**config.mk**
```make
export PLATFORM = asap7
export DESIGN_NAME = uart_rx_os
export DESIGN_NICKNAME = d
export VERILOG_FILES = /design/src/rtl/uart_rx_os.sv
export SDC_FILE = /design/constraint.sdc
export NUM_CORES = 1
export LEC_CHECK = 0
export ABC_AREA = 1
export CAP_MARGIN = 20
export CORE_MARGIN = 2
export CORE_UTILIZATION = 25
export CORNER = TC
export CTS_BUF_LIST = BUFx8_ASAP7_75t_R
export DETAILED_ROUTE_END_ITERATION = 10
export DONT_BUFFER_PORTS = 1
export GPL_TIMING_DRIVEN = 1
export PLACE_DENSITY = 0.52
export SKIP_LAST_GASP = 1
export SYNTH_ARGS = -nofsm -noshare
export SYNTH_HDL_FRONTEND = slang
export SYNTH_SLANG_ARGS = --single-unit
```
**constraint.sdc**
```tcl
# times in ps, capacitances in fF
create_clock -name clk -period 670 [get_ports clk]
set_input_delay 33.5 -clock clk [delete_from_list [all_inputs] [get_ports clk]]
set_output_delay 33.5 -clock clk [all_outputs]
set_load 5 [all_outputs]
```
**src/rtl/uart_rx_os.sv**
```systemverilog
// uart_rx_os: oversampling UART receiver with 3-sample majority voting and
// parity, framing and break reporting.
module uart_rx_os #(
    parameter int    DATA_BITS  = 8,
    parameter int    OVERSAMPLE = 8,
    parameter string PARITY     = "NONE",
    parameter int    STOP_BITS  = 1,
    parameter int    IDLE_BITS  = 10
) (
    input  logic                 clk,
    input  logic                 rst,
    input  logic                 rx,
    input  logic                 os_tick,
    output logic [DATA_BITS-1:0] rx_data,
    output logic                 rx_valid,
    output logic                 parity_err,
    output logic                 frame_err,
    output logic                 break_det,
    output logic                 busy
);
    localparam int M  = OVERSAMPLE / 2;
    localparam int TW = $clog2(OVERSAMPLE);
    localparam int IW = $clog2(IDLE_BITS * OVERSAMPLE + 1);
    localparam int BW = $clog2(DATA_BITS);
    localparam bit HAS_PAR = PARITY != "NONE";
    localparam bit ODD     = PARITY == "ODD";
    localparam logic [TW-1:0] T_LO   = TW'(M - 1);
    localparam logic [TW-1:0] T_MID  = TW'(M);
    localparam logic [TW-1:0] T_VOTE = TW'(M + 1);
    localparam logic [TW-1:0] T_END  = TW'(OVERSAMPLE - 1);
    localparam logic [IW-1:0] IDLE_LONG  = IW'(IDLE_BITS * OVERSAMPLE);
    localparam logic [IW-1:0] IDLE_SHORT = IW'(OVERSAMPLE);

    typedef enum logic [2:0] {WAIT_IDLE, IDLE, START, DATA, PAR, STOP} state_t;

    state_t               state;
    logic                 rx_m, rxs;
    logic [TW-1:0]        tcnt;
    logic [IW-1:0]        icnt;
    logic                 short_idle;
    logic [BW-1:0]        bcnt;
    logic                 scnt;
    logic [1:0]           vs;
    logic [DATA_BITS-1:0] shreg;
    logic                 pbit, stop_err, stop_zero;
    logic                 vote, last_stop;
    logic [IW-1:0]        ithr;

    // majority of the two earlier vote samples and the current one
    assign vote      = (vs[0] & vs[1]) | (rxs & (vs[0] | vs[1]));
    assign last_stop = scnt == 1'(STOP_BITS - 1);
    assign ithr      = short_idle ? IDLE_SHORT : IDLE_LONG;

    always_ff @(posedge clk) begin
        if (rst) begin
            rx_m       <= 1'b1;
            rxs        <= 1'b1;
            state      <= WAIT_IDLE;
            tcnt       <= '0;
            icnt       <= '0;
            short_idle <= 1'b0;
            bcnt       <= '0;
            scnt       <= 1'b0;
            vs         <= '0;
            shreg      <= '0;
            pbit       <= 1'b0;
            stop_err   <= 1'b0;
            stop_zero  <= 1'b1;
            rx_data    <= '0;
            rx_valid   <= 1'b0;
            parity_err <= 1'b0;
            frame_err  <= 1'b0;
            break_det  <= 1'b0;
            busy       <= 1'b0;
        end else begin
            rx_m     <= rx;
            rxs      <= rx_m;
            rx_valid <= 1'b0;
            if (os_tick) begin
                if (state != WAIT_IDLE && state != IDLE) begin
                    tcnt <= (tcnt == T_END) ? '0 : tcnt + 1'b1;
                    if (tcnt == T_LO) vs[0] <= rxs;
                    if (tcnt == T_MID) vs[1] <= rxs;
                end
                case (state)
                    WAIT_IDLE: begin
                        icnt <= rxs ? icnt + 1'b1 : '0;
                        if (rxs && icnt + 1'b1 == ithr) begin
                            state <= IDLE;
                            icnt  <= '0;
                        end
                    end
                    IDLE: if (!rxs) begin
                        state <= START;
                        tcnt  <= '0;
                        busy  <= 1'b1;
                    end
                    START: begin
                        if (tcnt == T_VOTE && vote) begin
                            state <= IDLE;
                            busy  <= 1'b0;
                        end else if (tcnt == T_END) begin
                            state <= DATA;
                            bcnt  <= '0;
                        end
                    end
                    DATA: begin
                        if (tcnt == T_VOTE) shreg <= {vote, shreg[DATA_BITS-1:1]};
                        if (tcnt == T_END) begin
                            bcnt <= bcnt + 1'b1;
                            if (bcnt == BW'(DATA_BITS - 1)) begin
                                if (HAS_PAR) state <= PAR;
                                else state <= STOP;
                                scnt      <= 1'b0;
                                stop_err  <= 1'b0;
                                stop_zero <= 1'b1;
                            end
                        end
                    end
                    PAR: begin
                        if (tcnt == T_VOTE) pbit <= vote;
                        if (tcnt == T_END) state <= STOP;
                    end
                    STOP: begin
                        if (tcnt == T_VOTE && last_stop) begin
                            rx_valid   <= 1'b1;
                            busy       <= 1'b0;
                            rx_data    <= shreg;
                            parity_err <= HAS_PAR && ((^shreg ^ pbit) != ODD);
                            frame_err  <= stop_err | ~vote;
                            break_det  <= ~vote & stop_zero & ~|shreg & ~(HAS_PAR && pbit);
                            // a framing error must see one clean bit time before re-arming
                            if (stop_err | ~vote) begin
                                state      <= WAIT_IDLE;
                                short_idle <= 1'b1;
                                icnt       <= '0;
                            end else begin
                                state <= IDLE;
                            end
                        end else if (tcnt == T_VOTE) begin
                            stop_err  <= stop_err | ~vote;
                            stop_zero <= stop_zero & ~vote;
                        end else if (tcnt == T_END) begin
                            scnt <= scnt + 1'b1;
                        end
                    end
                    default: state <= WAIT_IDLE;
                endcase
            end
        end
    end
endmodule

```
**asap7_excerpts/config.mk**
```make
# Excerpt of asap7/config.mk
# The design's config.mk overrides what is set with ?=.
export DONT_USE_CELLS          = *x1p*_ASAP7* *xp*_ASAP7*
export DONT_USE_CELLS          += SDF* ICG*
export IO_PLACER_H             ?= M4
export IO_PLACER_V             ?= M5
export PLACE_DENSITY ?= 0.60
export MIN_ROUTING_LAYER       ?= M2
export MIN_CLK_ROUTING_LAYER   ?= M4
export MAX_ROUTING_LAYER       ?= M7
```
**asap7_excerpts/tech.lef**
```lef
# Excerpt of asap7/lef/asap7_tech_1x_201209.lef
LAYER M1
  TYPE ROUTING ;
  DIRECTION VERTICAL ;
  PITCH 0.036 ;
  WIDTH 0.018 ;
END M1
LAYER M2
  TYPE ROUTING ;
  DIRECTION HORIZONTAL ;
  WIDTH 0.018 ;
  PITCH 0.045 0.036 ;
END M2
LAYER M3
  TYPE ROUTING ;
  DIRECTION VERTICAL ;
  PITCH 0.036 ;
  WIDTH 0.018 ;
END M3
LAYER M4
  TYPE ROUTING ;
  DIRECTION HORIZONTAL ;
  PITCH 0.048 ;
  WIDTH 0.024 ;
END M4
LAYER M5
  TYPE ROUTING ;
  DIRECTION VERTICAL ;
  PITCH 0.048 ;
  WIDTH 0.024 ;
END M5
LAYER M6
  TYPE ROUTING ;
  DIRECTION HORIZONTAL ;
  PITCH 0.064 ;
  WIDTH 0.032 ;
END M6
LAYER M7
  TYPE ROUTING ;
  DIRECTION VERTICAL ;
  PITCH 0.064 ;
  WIDTH 0.032 ;
  TYPE ROUTING ;
  DIRECTION VERTICAL ;
END M7
# Excerpt of asap7/lef/asap7sc7p5t_28_R_1x_220121a.lef
SITE asap7sc7p5t
  CLASS CORE ;
  SIZE 0.054 BY 0.270 ;
END asap7sc7p5t
```
**asap7_excerpts/setRC.tcl**
```tcl
# Excerpt of asap7/setRC.tcl
# kohm/um and fF/um, for estimates until the routed wires are extracted.
set_layer_rc -layer M2 -resistance 4.62311E-02 -capacitance 1.84542E-01
set_layer_rc -layer M3 -resistance 3.63251E-02 -capacitance 1.53955E-01
set_layer_rc -layer M4 -resistance 2.03083E-02 -capacitance 1.89434E-01
set_layer_rc -layer M5 -resistance 1.93005E-02 -capacitance 1.71593E-01
set_layer_rc -layer M6 -resistance 1.18619E-02 -capacitance 1.76146E-01
set_layer_rc -layer M7 -resistance 1.25311E-02 -capacitance 1.47030E-01
set_wire_rc -signal -resistance 3.23151E-02 -capacitance 1.73323E-01
set_wire_rc -clock -resistance 5.13971E-02 -capacitance 1.44549E-01
```
**asap7_excerpts/cells.lib**
```liberty
/* Excerpt of the cell library that the flow read, with its values unchanged. Cells: for some kinds
   of gate, the type with the most instances after synthesis (run 1). It also covers part of the
   worst setup path after layout (run 1). Some of that path's arcs have their delay table, with only
   the index points near the path's slews and loads. All files have the units and conditions of the
   first. Other cells, attributes and tables are omitted. */
/* asap7/lib/NLDM/asap7sc7p5t_AO_RVT_TT_nldm_211120.lib.gz */
library (asap7sc7p5t_AO_RVT_TT_nldm_211120) {
  delay_model : table_lookup;
  capacitive_load_unit (1,ff);
  leakage_power_unit : "1pW";
  time_unit : "1ps";
  voltage_unit : "1V";
  input_threshold_pct_fall : 50;
  input_threshold_pct_rise : 50;
  nom_temperature : 25;
  nom_voltage : 0.7;
  output_threshold_pct_fall : 50;
  output_threshold_pct_rise : 50;
  slew_lower_threshold_pct_fall : 10;
  slew_lower_threshold_pct_rise : 10;
  slew_upper_threshold_pct_fall : 90;
  slew_upper_threshold_pct_rise : 90;
  operating_conditions (PVT_0P7V_25C) {
    process : 1;
    temperature : 25;
    voltage : 0.7;
  }
  cell (AOI21x1_ASAP7_75t_R) {
    area : 0.11664;
    leakage_power () {
      value : 126.959;
    }
    pin (Y) {
      direction : output;
      function : "(!A1 * !B) + (!A2 * !B)";
    }
    pin (A1) {
      direction : input;
      capacitance : 1.11252;
    }
    pin (A2) {
      direction : input;
      capacitance : 0.963289;
    }
    pin (B) {
      direction : input;
      capacitance : 1.13437;
    }
  }
}
/* asap7/lib/NLDM/asap7sc7p5t_INVBUF_RVT_TT_nldm_220122.lib.gz */
library (asap7sc7p5t_INVBUF_RVT_TT_nldm_211120) {
  lu_table_template (delay_template_7x7_x1) {
    variable_1 : input_net_transition;
    variable_2 : total_output_net_capacitance;
  }
  cell (INVx1_ASAP7_75t_R) {
    area : 0.04374;
    leakage_power () {
      value : 51.1588;
    }
    pin (Y) {
      direction : output;
      function : "!A";
    }
    pin (A) {
      direction : input;
      capacitance : 0.619928;
    }
  }
  cell (INVx3_ASAP7_75t_R) {
    area : 0.0729;
    pin (Y) {
      direction : output;
      function : "!A";
      timing () {
        related_pin : "A";
        timing_sense : negative_unate;
        timing_type : combinational;
        cell_fall (delay_template_7x7_x1) {
          index_1 ("20, 40, 80");
          index_2 ("2.88, 5.76");
          values ( \
            "10.9878, 14.9703", \
            "14.5221, 19.9901", \
            "19.1248, 26.7309" \
          );
        }
      }
    }
    pin (A) {
      direction : input;
      capacitance : 1.76686;
    }
  }
}
/* asap7/lib/NLDM/asap7sc7p5t_OA_RVT_TT_nldm_211120.lib.gz */
library (asap7sc7p5t_OA_RVT_TT_nldm_211120) {
  cell (OA21x2_ASAP7_75t_R) {
    area : 0.10206;
    leakage_power () {
      value : 177.822;
    }
    pin (Y) {
      direction : output;
      function : "(A1 * B) + (A2 * B)";
    }
    pin (A1) {
      direction : input;
      capacitance : 0.554684;
    }
    pin (A2) {
      direction : input;
      capacitance : 0.584891;
    }
    pin (B) {
      direction : input;
      capacitance : 0.572654;
    }
  }
}
/* asap7/lib/NLDM/asap7sc7p5t_SEQ_RVT_TT_nldm_220123.lib */
library (asap7sc7p5t_SEQ_RVT_TT_nldm_220123) {
  lu_table_template (delay_template_7x7) {
    variable_1 : input_net_transition;
    variable_2 : total_output_net_capacitance;
  }
  cell (DFFHQNx1_ASAP7_75t_R) {
    area : 0.2916;
    leakage_power () {
      value : 229.737;
    }
    pin (QN) {
      direction : output;
      function : "IQN";
      timing () {
        related_pin : "CLK";
        timing_sense : non_unate;
        timing_type : rising_edge;
        cell_rise (delay_template_7x7) {
          index_1 ("5, 10, 20, 40");
          index_2 ("2.88, 5.76");
          values ( \
            "59.6949, 73.0025", \
            "61.4278, 74.7336", \
            "64.6866, 77.9935", \
            "70.0953, 83.3979" \
          );
        }
      }
    }
    pin (CLK) {
      direction : input;
      capacitance : 0.474736;
    }
    pin (D) {
      direction : input;
      capacitance : 0.558822;
    }
    ff (IQN,IQNN) {
      clocked_on : "CLK";
      next_state : "!D";
    }
  }
}
/* asap7/lib/NLDM/asap7sc7p5t_SIMPLE_RVT_TT_nldm_211120.lib.gz */
library (asap7sc7p5t_SIMPLE_RVT_TT_nldm_211120) {
  lu_table_template (delay_template_7x7_x1) {
    variable_1 : input_net_transition;
    variable_2 : total_output_net_capacitance;
  }
  cell (NAND2x1_ASAP7_75t_R) {
    area : 0.08748;
    leakage_power () {
      value : 91.2355;
    }
    pin (Y) {
      direction : output;
      function : "(!A) + (!B)";
    }
    pin (A) {
      direction : input;
      capacitance : 0.990183;
    }
    pin (B) {
      direction : input;
      capacitance : 0.990331;
    }
  }
  cell (NAND3x1_ASAP7_75t_R) {
    area : 0.16038;
    pin (Y) {
      direction : output;
      function : "(!A) + (!B) + (!C)";
      timing () {
        related_pin : "B";
        timing_sense : negative_unate;
        timing_type : combinational;
        cell_fall (delay_template_7x7_x1) {
          index_1 ("20, 40, 80");
          index_2 ("1.44, 2.88");
          values ( \
            "14.0938, 18.4197", \
            "17.3081, 22.3745", \
            "21.3925, 28.0772" \
          );
        }
      }
    }
    pin (A) {
      direction : input;
      capacitance : 1.29358;
    }
    pin (B) {
      direction : input;
      capacitance : 1.26033;
    }
    pin (C) {
      direction : input;
      capacitance : 1.208;
    }
  }
  cell (NOR2x2_ASAP7_75t_R) {
    area : 0.1458;
    pin (Y) {
      direction : output;
      function : "(!A * !B)";
      timing () {
        related_pin : "B";
        timing_sense : negative_unate;
        timing_type : combinational;
        cell_rise (delay_template_7x7_x1) {
          index_1 ("10, 20, 40");
          index_2 ("1.44, 2.88");
          values ( \
            "9.89096, 12.8734", \
            "12.4282, 16.01", \
            "15.8227, 20.4957" \
          );
        }
      }
    }
    pin (A) {
      direction : input;
      capacitance : 1.93079;
    }
    pin (B) {
      direction : input;
      capacitance : 2.05083;
    }
  }
}
```
**Word-level counts from Yosys, hierarchy flattened**

Cells that the tools add are included.

- Memories: 0
- Flip-flop bits (word level): 44
- Latch bits: 0
- ROM bits: 0
- Output and inout bits: 13
- RAM bits: 0
- Word-level logic and storage cells: 127

- Reductions and logical operators: 24
- Order comparisons: 0
- Mux-type cells: 43
- Add/subtract/negate cells: 4
- Divide/modulo/power cells: 0
- Equal/unequal tests: 27
- Bitwise gates (word level): 11
- Multiply operators: 0
- Shifts and indexed selects: 0

Operators by type and width:

| cell | count |
|---|---|
| $mux W3 | 15 |
| $mux W7 | 5 |
| $ne A2 B2 Y1 const B | 14 |
| $eq A3 B3 Y1 const B | 6 |
| $pmux W3 S6 | 1 |
| $mux W1 | 16 |
| $pmux W7 S2 | 1 |
| $reduce_and A3 Y1 | 4 |
| $reduce_and A5 Y1 | 2 |
| $eq A3 B2 Y1 const B | 3 |
| $reduce_and A4 Y1 | 2 |
| $reduce_and A8 Y1 | 1 |
| $reduce_or A8 Y1 | 1 |
| $add A7 B1 Y7 const B | 1 |
| $eq A7 B7 Y1 | 1 |
| $reduce_and A7 Y1 | 1 |
| $add A3 B1 Y3 const B | 2 |
| $pmux W1 S2 | 3 |
| $pmux W3 S2 | 1 |
| $reduce_and A6 Y1 | 1 |
| $reduce_bool A2 Y1 | 3 |
| $reduce_bool A3 Y1 | 2 |
| $and A1 B1 Y1 | 4 |
| $logic_and A1 B1 Y1 | 4 |
| 10 further kinds | 15 |

**Longest topological paths before layout**

Gate-level depths: netlist (run 1).

- Depth in word-level cells: 8
- Gate-level depth with buffers: 11
- Mapped depth without buffers: 10

**Least setup slack after synthesis (run 1)**

OpenSTA, ideal clock, no wires.

- Kind: register to register
- Start point: register icnt[1]
- End point: register icnt[1]
- Data arrival time: 251.3 ps
- Data required time: 649.8 ps
- Cell stages (with the launch flop): 10
- Clock period less this slack: 271.6 ps
- Setup slack: 398.4 ps
- Buffers on the path: 1
- Setup time: 20.2 ps
- Cells stage by stage: DFFHQNx1 > NOR3x1 > AND2x2 > INVx1 > AOI21x1 > NAND2x1 > OA21x2 > BUFx6f > NOR2x2 > NOR2x2

- Cells in the longest elaborated chain, start to end: 5
- Elaborated cells between the ends (all ways): 6
- Those cells by class: add/sub: 1; eq/ne: 1; mux: 3; reduce/logical: 1

RTL lines:

| what | line | source |
|---|---|---|
| start, declared | 39 | `logic [IW-1:0] icnt;` |
| start signal, assigned | 87 | `icnt <= rxs ? icnt + 1'b1 : '0;` |
| $add A7 B1 Y7 * | 87, 88 |  |
| $eq A7 B7 Y1 | 88 | `if (rxs && icnt + 1'b1 == ithr) begin` |
| $logic_and A1 B1 Y1 | 88 |  |
| $mux W7 * | 88 |  |
| $pmux W7 S2 * | 85 | `case (state)` |

Mark *: on every way between the ends. The rest lies on a longest branch, timed or not.
A chain may end at the register's enable or synchronous reset.

**Worst setup path after layout (run 1)**

- Start point: register state[0]
- End point: register icnt[2]

- Cells in the longest elaborated chain, start to end: 3
- Elaborated cells between the ends (all ways): 7
- Those cells by class: eq/ne: 3; mux: 1; reduce/logical: 3

RTL lines:

| what | line | source |
|---|---|---|
| start, declared | 36 | `state_t state;` |
| start signal, assigned | 58 | `state <= WAIT_IDLE;` |
| start signal, assigned | 89 | `state <= IDLE;` |
| start signal, assigned | 94 | `state <= START;` |
| $eq A3 B3 Y1 or $logic_not A3 Y1 (tied branches) | 85 |  |
| $ne A2 B2 Y1 (no line) or $reduce_bool A2 Y1 (tied branches) | - |  |
| $reduce_and A4 Y1 (no line) | - |  |

Several ways; a longest one is shown, not always the timed one.

**Use of the excerpt's cells after synthesis (run 1)**

Instances and area:

| cell | count | area (sq um) |
|---|---|---|
| INVx1 | 51 | 2.231 |
| NAND2x1 | 48 | 4.199 |
| DFFHQNx1 | 44 | 12.830 |
| AOI21x1 | 20 | 2.333 |
| OA21x2 | 20 | 2.041 |
| NAND3x1 | 9 | 1.443 |
| NOR2x2 | 7 | 1.021 |
| INVx3 | 3 | 0.219 |
| other types (26) | 112 | 11.693 |
| total | 314 | 38.010 |

**Worst setup path after layout (run 1), arc by arc**

Loads are pin plus wire capacitance. Wire resistance can move a delay away from a plain table lookup.

- Kind: register to register
- Launch clock arrival: 48.3 ps

Arcs:

| cell | timing arc | edges | input wire delay (ps) | input transition (ps) | fanout | output load (fF) | cell delay (ps) | arrival at the output (ps) |
|---|---|---|---|---|---|---|---|---|
| DFFHQNx1 | CLK->QN | rise->rise | 0.0 | 16.8 | 5 | 4.84 | 72.5 | 120.8 |
| INVx3 | A->Y | rise->fall | 0.3 | 55.3 | 6 | 5.08 | 20.8 | 141.9 |
| AND3x1 | B->Y | fall->fall | 0.3 | 25.2 | 8 | 8.25 | 45.8 | 188.1 |
| INVx3 | A->Y | fall->rise | 1.0 | 62.3 | 2 | 3.04 | 20.8 | 209.8 |
| NOR2x2 | A->Y | rise->fall | 0.2 | 24.0 | 2 | 1.99 | 15.6 | 225.7 |
| OAI21x1 | A2->Y | fall->rise | 0.1 | 15.3 | 12 | 15.26 | 67.2 | 293.0 |
| INVx2 | A->Y | rise->fall | 2.3 | 145.6 | 4 | 3.68 | 32.2 | 327.6 |
| NAND2x1 | B->Y | fall->rise | 0.2 | 40.7 | 1 | 1.36 | 22.0 | 349.9 |
| NAND3x1 | B->Y | rise->fall | 0.1 | 28.0 | 1 | 2.10 | 17.4 | 367.5 |
| NOR2x2 | B->Y | fall->rise | 0.2 | 35.0 | 1 | 0.61 | 12.4 | 380.1 |

- Data arrival time: 380.1 ps
- Data required time: 707.0 ps
- Setup slack: 326.9 ps

==> reports/results.ini, run 1 <==
[clock_network]
cts_resized=0
cts_hold_buf=2
cts-root-buf=BUFx8
cts.reportedPaths.clkPinSlew_ps=18
clkLatencyLatePin_ps=49
clkSinkCount=44
cts_tree=built
cts_setup_buffers=0
cts_buffers=5
clock_path_buffers=2
h-tree-depth=2

[routing]
drt_pass1_iterations=3
postRouteAntennaNets=0
routedWlPerCell_um=1.62
dr_total_vias=2280
viasPerCell=5.69
drc=0
postRouteWirelength_um=651
drtIter0Drc=40

[synthesis]
yosysWarnings=1
synth-simple-area-share_pct=30.0
synth_comb_area_leader=simple AND/OR/NAND/NOR gates
synth_compound_gate_area_share_pct=23.0
netlist_area_sq_um=38.0
postSynth.topFlopCell=DFFHQNx1
netlist_instances=314
postSynthNetCount=318
synth_xor_area_share_pct=2.15
synth.avg_cell_area_sq_um=0.121
synthAdderAreaFrac_pct=0.345
ys_async_sr_fraction_pct=0
synth.area.top_cells=DFFHQNx1 (34%), NAND2x1 (11%), AOI21x1 (6.1%), INVx1 (5.9%), OA21x2 (5.4%)
ys_seq_elements=44
ys_seq_area_share_pct=33.8
yosysTopAreaCell=DFFHQNx1
synth_top_cell_area_share_pct=33.8
synth_cell_types=34

[die]
die_y_um=16.3
die-area_sq_um=267
pin_count=17
coreArea_sq_um=149
rows=45
initial_core_util_pct=25.5
fp.dieW_um=16.3

[timing]
hold_viol_final=0
timing.slew.headroom_pct=40.5
fmax_mhz=2910
fin_ws_ps=327
worst_slew_pin_slew_ps=191
slew_viol_final=0
finalCritPeriodShare_pct=51.2
timing.final.crit_period_ps=343
setup_viol=0
setup_tns_ps=0
rsz0062_at_grt=false
finClkSkew_ps=2.61
worst_hold_slack_ps=3.61

[worst_setup_path]
critPathMaxFanout=12
r2r_slack_ps=327
cp-end-kind=flip-flop
cp_data_required_time_ps=707
rr_endpoint=icnt[2]
timing.rr.start=state[0]
cp_data_arrival_time_ps=380
crit_type=flip-flop to flip-flop
critPathLaunchType=flip-flop
reg2regPathDepth=9

[cells_and_area]
fin_nets=314
design_area_sq_um=40.7
final_cell_mix=INVx1 (51), NAND2x1 (48), DFFHQNx1 (44)
fin_cells=401
area_growth_pct=7.06
diodes=0
drive_gt1_share_pct=23.2
final_util_pct=27.3
final_common_cell=INVx1

[flow_run]
max_cap_violations=0

[place]
dpl.hpwl_um=509
numPortBuffers=0
place_area_sq_um=39.3
dp_slack_ps=320
place_congestion=0.526
dp_cells=391

[power]
vdd_ir_drop_max_uv=948
p_per_area_nw_per_um2=3590
finalPower_mw=0.146
leakage_nw=37.3

[global_route]
grtUsageTotal_pct=3.15
gr-total-overflow=0
grt_pass1_wl_mm=1.09
grt_max_degree=29
grt_pass1_vias=2291

[min_path]
min-delay-start=os_tick
holdPathStages=2
hold_class=input port to flip-flop
hold_end=tcnt[0]

[status]
status=completed

## worst max-delay path by stage
stage | startpoint | to | slack (ps) | depth (start not counted)
3_3_place_gp | state[0] | icnt[2] | 328 | 9
4_1_cts | state[2] | icnt[2] | 324 | 9
3_5_place_dp | state[2] | icnt[2] | 320 | 9
5_1_grt | state[2] | icnt[2] | 315 | 9
6_report | state[0] | icnt[2] | 327 | 9
2_1_floorplan | icnt[1] | icnt[1] | 398 | 9
## synthesized netlist by cell type, types with 8 or more instances
library cell	number
OAI21x1	16
OA211x2	10
NOR2x1	17
AOI21x1	20
NAND3x1	9
INVx1	51
AND3x1	8
AO21x1	9
OA21x2	20
DFFHQNx1	44
NAND2x1	48
## state kept, by name, summed over array words and instances (netlist names), 2 cells and up
register / flops
shreg: 8
vs: 2
icnt: 7
rx_data: 8
tcnt: 3
bcnt: 3
state: 3
## logic make-up (layout without fill, tap and decap cells)
family | after synthesis | count (layout)
simple gates | 112 | 112
compound gates | 79 | 79
buf+inv | 72 | 69
flops | 44 | 44
xor+xnor | 5 | 5
fa+ha+maj | 1 | 1
other cells | 1 | 1
## layer usage
layer / global-route usage [%] / vias to the layer above / wire length [um]
M6: 0 / 0 / 0
M1: - / 991 / -
M7: 0 / - / 0
M5: 0.871 / 0 / 15
M4: 1.18 / 14 / 26
M3: 6.27 / 47 / 312
M2: 6.94 / 1228 / 296
## power by group
part	leakage, nW	internal, mW	switching, mW
clock network	1.64	0.0320	0.0281
logic	26.1	0.00213	0.00479
registers	9.63	0.0781	0.000880
total	37.3	0.112	0.0338
## critical path, cell delays in order (launching register included)
cell	delay, ps
DFFHQNx1	73
INVx3	21
AND3x1	46
INVx3	21
NOR2x2	16
OAI21x1	67
INVx2	32
NAND2x1	22
NAND3x1	17
NOR2x2	12
## area by class of cell
class | count | area (sq um)
Fill cell | 692 | 108
Multi-Input combinational cell | 197 | 21.1
Sequential cell | 44 | 12.8
Inverter | 59 | 2.74
Tap cell | 90 | 2.62
Clock buffer | 6 | 1.05
Clock inverter | 2 | 0.175
Timing Repair Buffer | 2 | 0.146
Tie cell | 1 | 0.0437
Power figures use the tool's default switching activity.
==> run 2, diff against run 1 <==
clock period = 344 ps   (was 670 ps; I/O delays follow)
==> reports/results.ini, run 2 (synthesis gave the netlist of run 1 again) <==
[routing]
dr_total_vias=2356
routedWlPerCell_um=1.61
viasPerCell=5.82
drtIter0Drc=35
drt_pass1_iterations=4
drc=0
postRouteWirelength_um=654
wl_m4_um=32
m2Wirelength_um=299
wl_m3_um=308
postRouteAntennaNets=0

[timing]
rsz0062_at_grt=false
hold_viol_final=0
setup_viol=0
worst_slew_pin_slew_ps=191
finClkSkew_ps=3.16
finalCritPeriodShare_pct=90.7
slew_viol_final=0
fmax_mhz=3200
timing.final.crit_period_ps=312
timing.slew.headroom_pct=40.4
setup_tns_ps=0

[status]
status=completed

[clock_network]
clkSinkCount=44
clock_path_buffers=2
cts_setup_buffers=0
cts-root-buf=BUFx8
cts_tree=built
clkLatencyLatePin_ps=50
cts.reportedPaths.clkPinSlew_ps=18
cts_buffers=5
h-tree-depth=2

[power]
sw_frac_of_total_pct=23.4
seq_power_share_pct=53.8
p_per_area_nw_per_um2=6970
leakage_nw=37.8
vdd_ir_drop_max_uv=1910
power_switching_mw=0.0669
p_clk_share_pct=41.2
p_comb_share_pct=5.0
internal_power_mw=0.219

[worst_setup_path]
crit_type=flip-flop to flip-flop
cp_slowest_cell=DFFHQNx1
r2r_slack_ps=32
slowest_delay_ps=72
cp-end-kind=flip-flop
cp_data_arrival_time_ps=350
cp_data_required_time_ps=381
critPathLaunchType=flip-flop
critPathMaxFanout=11
crit_path_cell_trace=INVx3 -> AND3x1 -> INVx3 -> NOR2x2 -> OAI21x1 -> BUFx3 -> OAI21x1 -> NAND3x1 -> NOR2x2

[die]
initial_core_util_pct=25.5
pin_count=17
die-area_sq_um=267
rows=45
die_y_um=16.3
fp.dieW_um=16.3
coreArea_sq_um=149

[place]
numPortBuffers=0
dpl.hpwl_um=486
place_congestion=0.536

[cells_and_area]
reg.largest.list=rx_data x8, shreg x8, icnt x7
fin_nets=318
final_util_pct=27.5
final_common_cell=INVx1
drive_gt1_share_pct=24.1
area_growth_pct=7.90
diodes=0
final_cell_mix=INVx1 (51), NAND2x1 (48), DFFHQNx1 (44)

[global_route]
grt_max_degree=29
grt_pass1_vias=2263
gr-total-overflow=0
grtUsageTotal_pct=3.15
grt_pass1_wl_mm=1.09

[min_path]
hold_class=input port to flip-flop

[flow_run]
max_cap_violations=0

==> run 2: cell count changes in the layout (fill, tap and decap cells not counted), sizes merged <==
cell  change
BUF       +4
==> run 2: repair_timing <==
action / CTS / global route
hold buffers: 4 / 0
endpoints found under the hold margin: 19 / 0
gates resized for setup: 0 / 0
==> run 2: metrics by stage <==
stage | hold WS (ps) | cells | total power, mW | cell area (sq um) | worst slack, ps
after floorplan | 27.3 | 314 | 0.174 | 38.0 | 72.4
after global routing | 2.66 | 405 | 0.294 | 41.0 | 22.0
after global placement | 16.4 | 393 | 0.172 | 39.5 | 37.6
final | 4.25 | 405 | 0.286 | 41.0 | 31.8
after detailed placement | 16.7 | 393 | 0.172 | 39.5 | 31.0
after CTS | 2.90 | 405 | 0.290 | 41.0 | 34.2
==> run 2: power by group through the flow <==
| stage | sequential [mW] | combinational [mW] | clock [mW] |
|---|---|---|---|
| after floorplan | 0.159 | 0.0152 | 0 |
| after global routing | 0.154 | 0.0150 | 0.125 |
| after global placement | 0.160 | 0.0120 | 0 |
| after detailed placement | 0.160 | 0.0120 | 0 |
| after CTS | 0.154 | 0.0144 | 0.121 |
| final | 0.154 | 0.0143 | 0.118 |
==> run 2: worst paths after layout <==
path | start | to | depth (start not counted)
worst max-delay path | state[0] | icnt[1] | 9
worst min-delay path | os_tick | vs[1] | 2
worst max register to register | state[0] | icnt[1] | 9
worst min register to register | rx_m | rxs | 1
==> run 2: metal layers <==
layer	track usage (%)	vias up	share of wire [%]
M1	-	999	-
M4	1.11	16	4.9
M6	0	0	0
M7	0	-	0
M2	7.29	1289	46
M3	6.07	52	47
M5	0.764	0	2.0
==> run 2: critical path: cells and delay by family, from the launching register on <==
family	cells	cell delay [ps]
and+or+nand+nor	4	107
AOI/OAI and AO/OA	2	36
DFF	1	72
buffers and inverters	3	80
==> run 2: area by class of cell <==
| cell class | count | area (sq um) |
|---|---|---|
| well taps | 90 | 2.62 |
| inverters | 59 | 2.74 |
| fillers | 689 | 108 |
| clock buffers | 6 | 1.05 |
| clock inverters | 2 | 0.175 |
| repair buffers | 6 | 0.467 |
| flip-flops and latches | 44 | 12.8 |
| tie cells | 1 | 0.0437 |
| multi-input cells | 197 | 21.1 |
==> run 3, diff against run 2 <==
ABC_AREA = default   (was 1)
BUFFER_PORTS_ARGS = -buffer_cell BUFx2_ASAP7_75t_R   (was default)
DONT_BUFFER_PORTS = default   (was 1)
PLACE_DENSITY = 0.53   (was 0.52)
==> reports/results.ini, run 3 <==
[synthesis]
synth.area.top_cells=DFFHQNx1 (35%), OA211x2 (8.0%), NAND2x1 (5.7%), INVx1 (5.1%), AO21x1 (5.0%)
ys_seq_elements=44
synth_top_cell_area_share_pct=35.1
synth_most_common_cell=DFFHQNx1
yosysTopAreaCell=DFFHQNx1
synthTopCellsByCount=DFFHQNx1 (44), INVx1 (43), OA211x2 (25)
synth_cell_types=40
postSynthNetCount=297
yosysWarnings=1
ys_seq_area_share_pct=35.1
netlist_instances=293
synth.avg_cell_area_sq_um=0.125
postSynth.topFlopCell=DFFHQNx1
netlist_area_sq_um=36.5
ys_async_sr_fraction_pct=0

[routing]
viasPerCell=6.42
drtIter0Drc=71
drc=0
drt_pass1_iterations=4
postRouteAntennaNets=0
postRouteWirelength_um=674
routedWlPerCell_um=1.72
dr_total_vias=2517

[die]
coreArea_sq_um=142
initial_core_util_pct=25.7
rows=44
die_y_um=16.1
die-area_sq_um=259
fp.dieW_um=16.1
pin_count=17

[timing]
hold_viol_final=0
finClkSkew_ps=2.80
rsz0062_at_grt=false
setup_viol=0
fin_ws_ps=46.4
finalCritPeriodShare_pct=86.5
worst_slew_pin_slew_ps=94.5
timing.slew.headroom_pct=70.5
slew_viol_final=0
setup_tns_ps=0
fmax_mhz=3360
worst_hold_slack_ps=7.66
timing.final.crit_period_ps=298

[worst_setup_path]
critPathLaunchType=flip-flop
worst-path-buf-inv=0
critPathMaxFanout=7
crit_type=flip-flop to flip-flop
crit_family=compound AO/OA/AOI/OAI gates
cp_slowest_cell=DFFHQNx1
cp_data_required_time_ps=382
crit_path_cell_trace=NOR2x1 -> OA211x2 -> OA221x2 -> OR2x2 -> OA211x2 -> AOI21x1
cp_data_arrival_time_ps=336
cpMostUsedCell=OA211x2
slowest_delay_ps=75
cp-end-kind=flip-flop

[power]
leakage_nw=37.7
p_per_area_nw_per_um2=6980
finalPower_mw=0.277
vdd_ir_drop_max_uv=1940

[global_route]
use_m4_pct=1.28
grt-busiest-layer=M2
grt_pass1_vias=2275
grtUsagem3_pct=5.93
grt_pass1_wl_mm=1.09
gr-total-overflow=0
grt_max_degree=28
grtUsageTotal_pct=3.18
gr-usage-m2_pct=7.57

[clock_network]
clkLatencyLatePin_ps=49
clock_path_buffers=2
clkSinkCount=44
h-tree-depth=2
cts_resized=0
cts-root-buf=BUFx8
cts.reportedPaths.clkPinSlew_ps=17
cts_buffers=5
cts_setup_buffers=0
cts_hold_buf=1
cts_tree=built

[cells_and_area]
diodes=0
area_growth_pct=8.66
final_cell_mix=INVx1 (44), DFFHQNx1 (44), OA211x2 (25)
fin_cells=392
fin_nets=307
reg.largest.list=rx_data x8, shreg x8, icnt x7
drive_gt1_share_pct=30.6

[place]
dpl.hpwl_um=498
dp_slack_ps=42.7
dp_cells=383
numPortBuffers=15
place_congestion=0.571

[min_path]
hold_class=input port to flip-flop

[flow_run]
max_cap_violations=0

[status]
status=completed

-- run 3: cell types whose count changed in the layout (fill, tap and decap cells not counted), sizes merged, moves of 5 or more --
cell / before / now
INV: 61 / 46
OA21: 20 / 11
OA211: 10 / 25
AND4: 0 / 7
NAND2: 49 / 24
NAND3: 9 / 3
OR4: 1 / 8
OAI21: 16 / 3
BUF: 12 / 31
AO21: 9 / 22
AOI21: 20 / 6
AND3: 10 / 16
XOR2: 5 / 0
NOR2: 24 / 13
-- run 3: path summary, 6_finish.rpt --
kind	from	end	slack [ps]	cells after the start
setup / recovery	state[2]	icnt[5]	46	6
hold / removal	rx	rx_m	8	3
setup reg to reg	state[2]	icnt[5]	46	6
hold reg to reg	rx_m	rxs	46	1
-- run 3: layout make-up --
type                    count  area (sq um)
fillers                   656           103
multi-input cells         182          19.3
flip-flops and latches     44          12.8
well taps                  88          2.57
repair buffers             26          2.04
inverters                  43          1.88
clock buffers               5         0.875
clock inverters             3         0.175
tie cells                   1        0.0437
-- run 3: stage by stage --
| stage | area (sq um) | util (%) |
|---|---|---|
| floorplan | 36.5 | - |
| global placement | 38.6 | 27.1 |
| detailed placement | 38.6 | 27.1 |
| CTS | 39.7 | 27.9 |
| global route | 39.7 | 27.9 |
| finish | 39.7 | 27.9 |
-- run 3: worst min-delay path: cells and delay by family --
kind / cells / cell delay, ps
and+or+nand+nor: 1 / 21
buffers and inverters: 2 / 31
-- run 3: routing by layer --
metal / vias to the layer above / wire length [um] / share of wire (%)
M7: - / 0 / 0
M6: 0 / 0 / 0
M5: 0 / 8 / 1.2
M4: 10 / 49 / 7.3
M3: 86 / 309 / 46
M2: 1384 / 306 / 45
M1: 1037 / - / -
-- run 3: cells by family (layout without fill, tap and decap cells) --
family,count (synthesis),in the layout,share of synthesized area (%)
AND/OR/NAND/NOR,98,98,26.0
AO/OA/AOI/OAI,83,83,26.5
buffers and inverters,66,77,12.0
flip-flops,44,44,35.1
adder cells (fa/ha/maj),1,1,0.359
other,1,1,0.120
-- run 3: power breakdown --
part | internal (mW) | leakage, nW | switching (mW)
clock | 0.0521 | 1.35 | 0.0527
sequential | 0.154 | 9.63 | 0.00283
combinational | 0.00581 | 26.8 | 0.00948
total | 0.212 | 37.7 | 0.0650
